<file path="config.mk">
export PLATFORM = ihp-sg13g2
export DESIGN_NAME = ctrl_pipeline
export DESIGN_NICKNAME = d
export VERILOG_FILES = /design/src/rtl/ctrl_pipeline.sv
export SDC_FILE = /design/constraint.sdc
export NUM_CORES = 1
export LEC_CHECK = 0
export BUFFER_PORTS_ARGS = -buffer_cell sg13g2_buf_2
export CAP_MARGIN = 10
export CORE_MARGIN = 22
export CORE_UTILIZATION = 55
export DETAILED_ROUTE_END_ITERATION = 16
export PLACE_DENSITY = 0.86
export SLEW_MARGIN = 25
export SYNTH_ARGS = -nofsm -noshare
export SYNTH_HDL_FRONTEND = slang
export SYNTH_SLANG_ARGS = --single-unit
</file>
<file path="constraint.sdc">
create_clock -name clk -period 3 [get_ports clk]
set_input_delay 0.9 -clock clk [delete_from_list [all_inputs] [get_ports clk]]
set_output_delay 0.9 -clock clk [all_outputs]
set_load 0.1 [all_outputs]
</file>
<file path="src/rtl/ctrl_pipeline.sv">
// ctrl_pipeline: carries decode control bundles through ID/EX, EX/MEM and MEM/WB,
// inserts load-use bubbles, squashes wrong-path entries on a taken branch and
// counts retired instructions.
module ctrl_pipeline #(
  parameter int unsigned RA_W  = 5,
  parameter int unsigned CNT_W = 32
) (
  input  logic             clk,
  input  logic             reset,
  input  logic             id_valid,
  input  logic [2:0]       id_exCtrl,
  input  logic [2:0]       id_memCtrl,
  input  logic [1:0]       id_wbCtrl,
  input  logic [RA_W-1:0]  id_rd,
  input  logic [RA_W-1:0]  id_rs1,
  input  logic [RA_W-1:0]  id_rs2,
  input  logic             branch_taken,
  output logic             stall_out,
  output logic             ex_valid,
  output logic [2:0]       ex_exCtrl,
  output logic [2:0]       ex_memCtrl,
  output logic [1:0]       ex_wbCtrl,
  output logic [RA_W-1:0]  ex_rd,
  output logic             mem_valid,
  output logic [2:0]       mem_memCtrl,
  output logic [1:0]       mem_wbCtrl,
  output logic [RA_W-1:0]  mem_rd,
  output logic             wb_valid,
  output logic [1:0]       wb_wbCtrl,
  output logic [RA_W-1:0]  wb_rd,
  output logic [CNT_W-1:0] retired_cnt
);

  // Bit positions inside the memCtrl bundle {dataMemRead, dataMemWrite, Branch}
  localparam int unsigned MEM_READ_BIT = 2;
  localparam int unsigned BRANCH_BIT   = 0;

  logic taken;
  logic rdMatch;
  logic idLoad;

  // Branch resolution in MEM, load-use detection against the EX entry
  always_comb begin
    taken     = branch_taken & mem_valid & mem_memCtrl[BRANCH_BIT];
    rdMatch   = (ex_rd == id_rs1) | (ex_rd == id_rs2);
    stall_out = ~taken & ex_valid & ex_memCtrl[MEM_READ_BIT] &
                (ex_rd != RA_W'(0)) & id_valid & rdMatch;
    idLoad    = id_valid & ~stall_out & ~taken;
  end

  // All pipeline registers and the retirement counter
  always_ff @(posedge clk) begin
    if (reset) begin
      ex_valid    <= 1'b0;
      ex_exCtrl   <= 3'b000;
      ex_memCtrl  <= 3'b000;
      ex_wbCtrl   <= 2'b00;
      ex_rd       <= RA_W'(0);
      mem_valid   <= 1'b0;
      mem_memCtrl <= 3'b000;
      mem_wbCtrl  <= 2'b00;
      mem_rd      <= RA_W'(0);
      wb_valid    <= 1'b0;
      wb_wbCtrl   <= 2'b00;
      wb_rd       <= RA_W'(0);
      retired_cnt <= CNT_W'(0);
    end else begin
      // ID/EX: real decode entry, or a fully zeroed bubble
      if (idLoad) begin
        ex_valid   <= 1'b1;
        ex_exCtrl  <= id_exCtrl;
        ex_memCtrl <= id_memCtrl;
        ex_wbCtrl  <= id_wbCtrl;
        ex_rd      <= id_rd;
      end else begin
        ex_valid   <= 1'b0;
        ex_exCtrl  <= 3'b000;
        ex_memCtrl <= 3'b000;
        ex_wbCtrl  <= 2'b00;
        ex_rd      <= RA_W'(0);
      end

      // EX/MEM: wrong-path entry is squashed when the branch in MEM is taken
      if (taken) begin
        mem_valid   <= 1'b0;
        mem_memCtrl <= 3'b000;
        mem_wbCtrl  <= 2'b00;
        mem_rd      <= RA_W'(0);
      end else begin
        mem_valid   <= ex_valid;
        mem_memCtrl <= ex_memCtrl;
        mem_wbCtrl  <= ex_wbCtrl;
        mem_rd      <= ex_rd;
      end

      // MEM/WB always advances; the branch itself retires normally
      wb_valid  <= mem_valid;
      wb_wbCtrl <= mem_wbCtrl;
      wb_rd     <= mem_rd;

      if (wb_valid) begin
        retired_cnt <= retired_cnt + CNT_W'(1);
      end
    end
  end

endmodule

</file>
==> results_dict.tcl <==
set metrics [dict create \
    status "finished, violations left" \
    violations "fanout limit" \
    hold_viol_final 0 \
    syn_area_mm2 0.00506 \
    path_clk_slew_ns 0.03 \
    core_mm2 0.00903 \
    cts_tree "built" \
    p_sw_mw 0.329 \
    hold_path_class "flop to flop" \
    num_io_pins 93 \
    fillCellCount 399 \
    seqPwrFrac_pct 60.9 \
    crit_family "simple AND/OR/NAND/NOR gates" \
    ctsHoldBuffers 0 \
    firstDrtPassIters 4 \
    tns_ns 0 \
    critPathBufInv 2 \
    pwr-share-clk_pct 33.7 \
    start_kind "input pin" \
    peakVddDrop_uv 4380 \
    place_congestion 0.527 \
    post-cts-setup-buffers 0 \
    maxSlewViolCount 0 \
    area_growth_pct 35.4 \
    combPwrFrac_pct 5.3 \
    path_max_fanout 2 \
    synth_seq_cells 65 \
    syn_inst 260 \
    yosysMostFrequentCell "dfrbpq_1" \
    h-tree-depth 4 \
    synthTopCellsByCount "dfrbpq_1 (65), nor2_1 (47), xor2_1 (32)" \
    antenna_found_initial 0 \
    cp-end-kind "output port" \
    clk_latency_ns 0.33 \
    grt_pass1_vias 2222 \
    post_cts_resized 0 \
    critical_path_arrival_ns 1.74 \
    drive_gt1_share_pct 24.6 \
    worstSetupPathType "input pin to output port" \
    drtIter0Drc 136 \
    cts_buffer_depth 2 \
    fin_nets 465 \
    wl_per_cell_um 21.7 \
    grt_usage_pct 7.14 \
    diodes 0 \
    syn_area_per_cell_um2 19.5 \
    finClkSkew_ns 0.00333 \
    die_y_um 140 \
    setup_viol 0 \
    vias_per_cell 4.65 \
    final_antenna_net_count 0 \
    p_int_mw 1.63 \
    fmax_mhz 379 \
    rows 25 \
    yosysTopAreaCellShare_pct 62.9 \
    crit_slowest_cell "buf_2" \
    p_sw_share_pct 16.8 \
    min_period_ns 2.64 \
    maxCapViolCount 0 \
    start_util_pct 56.0 \
    synth_largest_area_cell "dfrbpq_1" \
    p_leak_nw 175 \
    taps 0 \
    timing.final.crit_share_pct 87.9 \
    synthFlopType "dfrbpq_1" \
    grt_first_pass_wirelength_mm 14.9 \
    drv_fanout 1 \
    fp.dieW_um 140 \
    powerDensity_mw_per_mm2 286 \
    path_cells "buf_2, xor2_1, nor3_1, a22oi_1, or2_1, nor2_1, buf_2" \
    hold_slack_ns 0.269 \
    vias 2099 \
    cp_data_required_time_ns 2.10 \
    yosys-top-cells-area "dfrbpq_1 (63%), xor2_1 (9.2%), nor2_1 (6.7%)" \
    tightest_slew_ns 0.578 \
    yosys_warnings 1 \
    seq_area_frac_synth_pct 62.9 \
    path_common_cell "buf_2" \
    die_area_mm2 0.0196 \
    grt_max_degree 17 \
    rsz0062_at_grt "false" \
    io_buffers 92 \
    cts_inserted_buffers 17 \
    drcViolationCount 0 \
    cts.sinks 65 \
    grt-ovfl-total 0 \
    hpwl_mm 8.04 \
    slowest_delay_ns 0.22 \
    finalWirelength_mm 9.80 \
    ys_types 25 \
    cts_root_buffer "buf_4" \
    slew_headroom_pct 77.0 \
]
[final timing paths]
kind                    from              end  slack, ns  depth (start not counted)
min            ex_memCtrl[0]   mem_memCtrl[0]       0.27                          1
min reg2reg    ex_memCtrl[0]   mem_memCtrl[0]       0.27                          1
max                id_rs1[2]        stall_out       0.36                          7
max reg2reg  retired_cnt[13]  retired_cnt[31]       1.18                          5
[worst reg2reg max path, stage delays in order, from the launching register on]
cell and delay, ns:
dfrbpq_1 0.24, nand4_1 0.18, nor4_1 0.52, nand4_1 0.46
or3_1 0.22, a21oi_1 0.08
[registers in the layout, indices dropped and copies added, names as in the netlist]
signal	cells
mem_wbCtrl	2
ex_wbCtrl	2
ex_exCtrl	3
wb_wbCtrl	2
wb_valid	1
mem_rd	5
mem_memCtrl	3
ex_rd	5
retired_cnt	32
wb_rd	5
ex_valid	1
mem_valid	1
ex_memCtrl	3
[layer usage]
| metal | wire length (um) | up-vias | share of wire [%] | global-route usage, % |
|---|---|---|---|---|
| Metal2 | 6080 | 884 | 62 | 20.1 |
| Metal5 | 0 | - | 0 | 0 |
| Metal1 | - | 1191 | - | - |
| Metal3 | 3610 | 24 | 37 | 9.76 |
| Metal4 | 117 | 0 | 1.2 | 0 |
[logic make-up (layout without fill, tap and decap cells)]
group / Yosys count / in the layout / synth area share (%)
xor gates and xnor gates: 39 / 39 / 11.2
and+or+nand+nor: 121 / 121 / 21.1
AOI/OAI and AO/OA: 8 / 8 / 1.47
DFF: 65 / 65 / 62.9
other: 1 / 65 / 0.143
buffers and inverters: 26 / 153 / 3.16
[cell type report]
class                   instances  area [um2]  share of cell area [%]
flip-flops and latches         65        3180                    46.5
multi-input cells             168        1710                    24.9
clock buffers                  17         392                    5.72
repair buffers                104         922                    13.5
inverters                      17        92.5                    1.35
tie cells                      65         472                    6.89
clock inverters                15        81.6                    1.19
[per-stage QoR]
stage	instance area [um2]	setup slack (ns)	cells	power [mW]	utilization, %
after floorplan	5520	0.169	324	1.28	-
after global placement	6380	0.437	419	1.31	70.7
after detailed placement	6380	0.374	419	1.31	70.7
after CTS	6850	0.374	451	1.97	75.9
after global routing	6850	0.325	451	2.01	75.9
final	6850	0.363	451	1.96	75.9
[power groups by stage]
| stage | combinational [mW] | sequential (mW) | clock [mW] |
|---|---|---|---|
| final | 0.104 | 1.19 | 0.661 |
| after global routing | 0.112 | 1.19 | 0.707 |
| after CTS | 0.103 | 1.19 | 0.675 |
| after detailed placement | 0.103 | 1.21 | 0 |
| after global placement | 0.102 | 1.21 | 0 |
| after floorplan | 0.0286 | 1.25 | 0 |
[cell usage in the layout (no fill, tap or decap), drive strengths merged, types with 4 or more instances in the layout]
cell type	count
o21ai	4
xnor2	7
nor2b	9
nor2	48
tiehi	65
buf	121
nand2	9
xor2	32
nand3	12
and4	4
nand4	12
and2	16
inv	32
dfrbpq	65
Power figures use the tool's default switching activity.
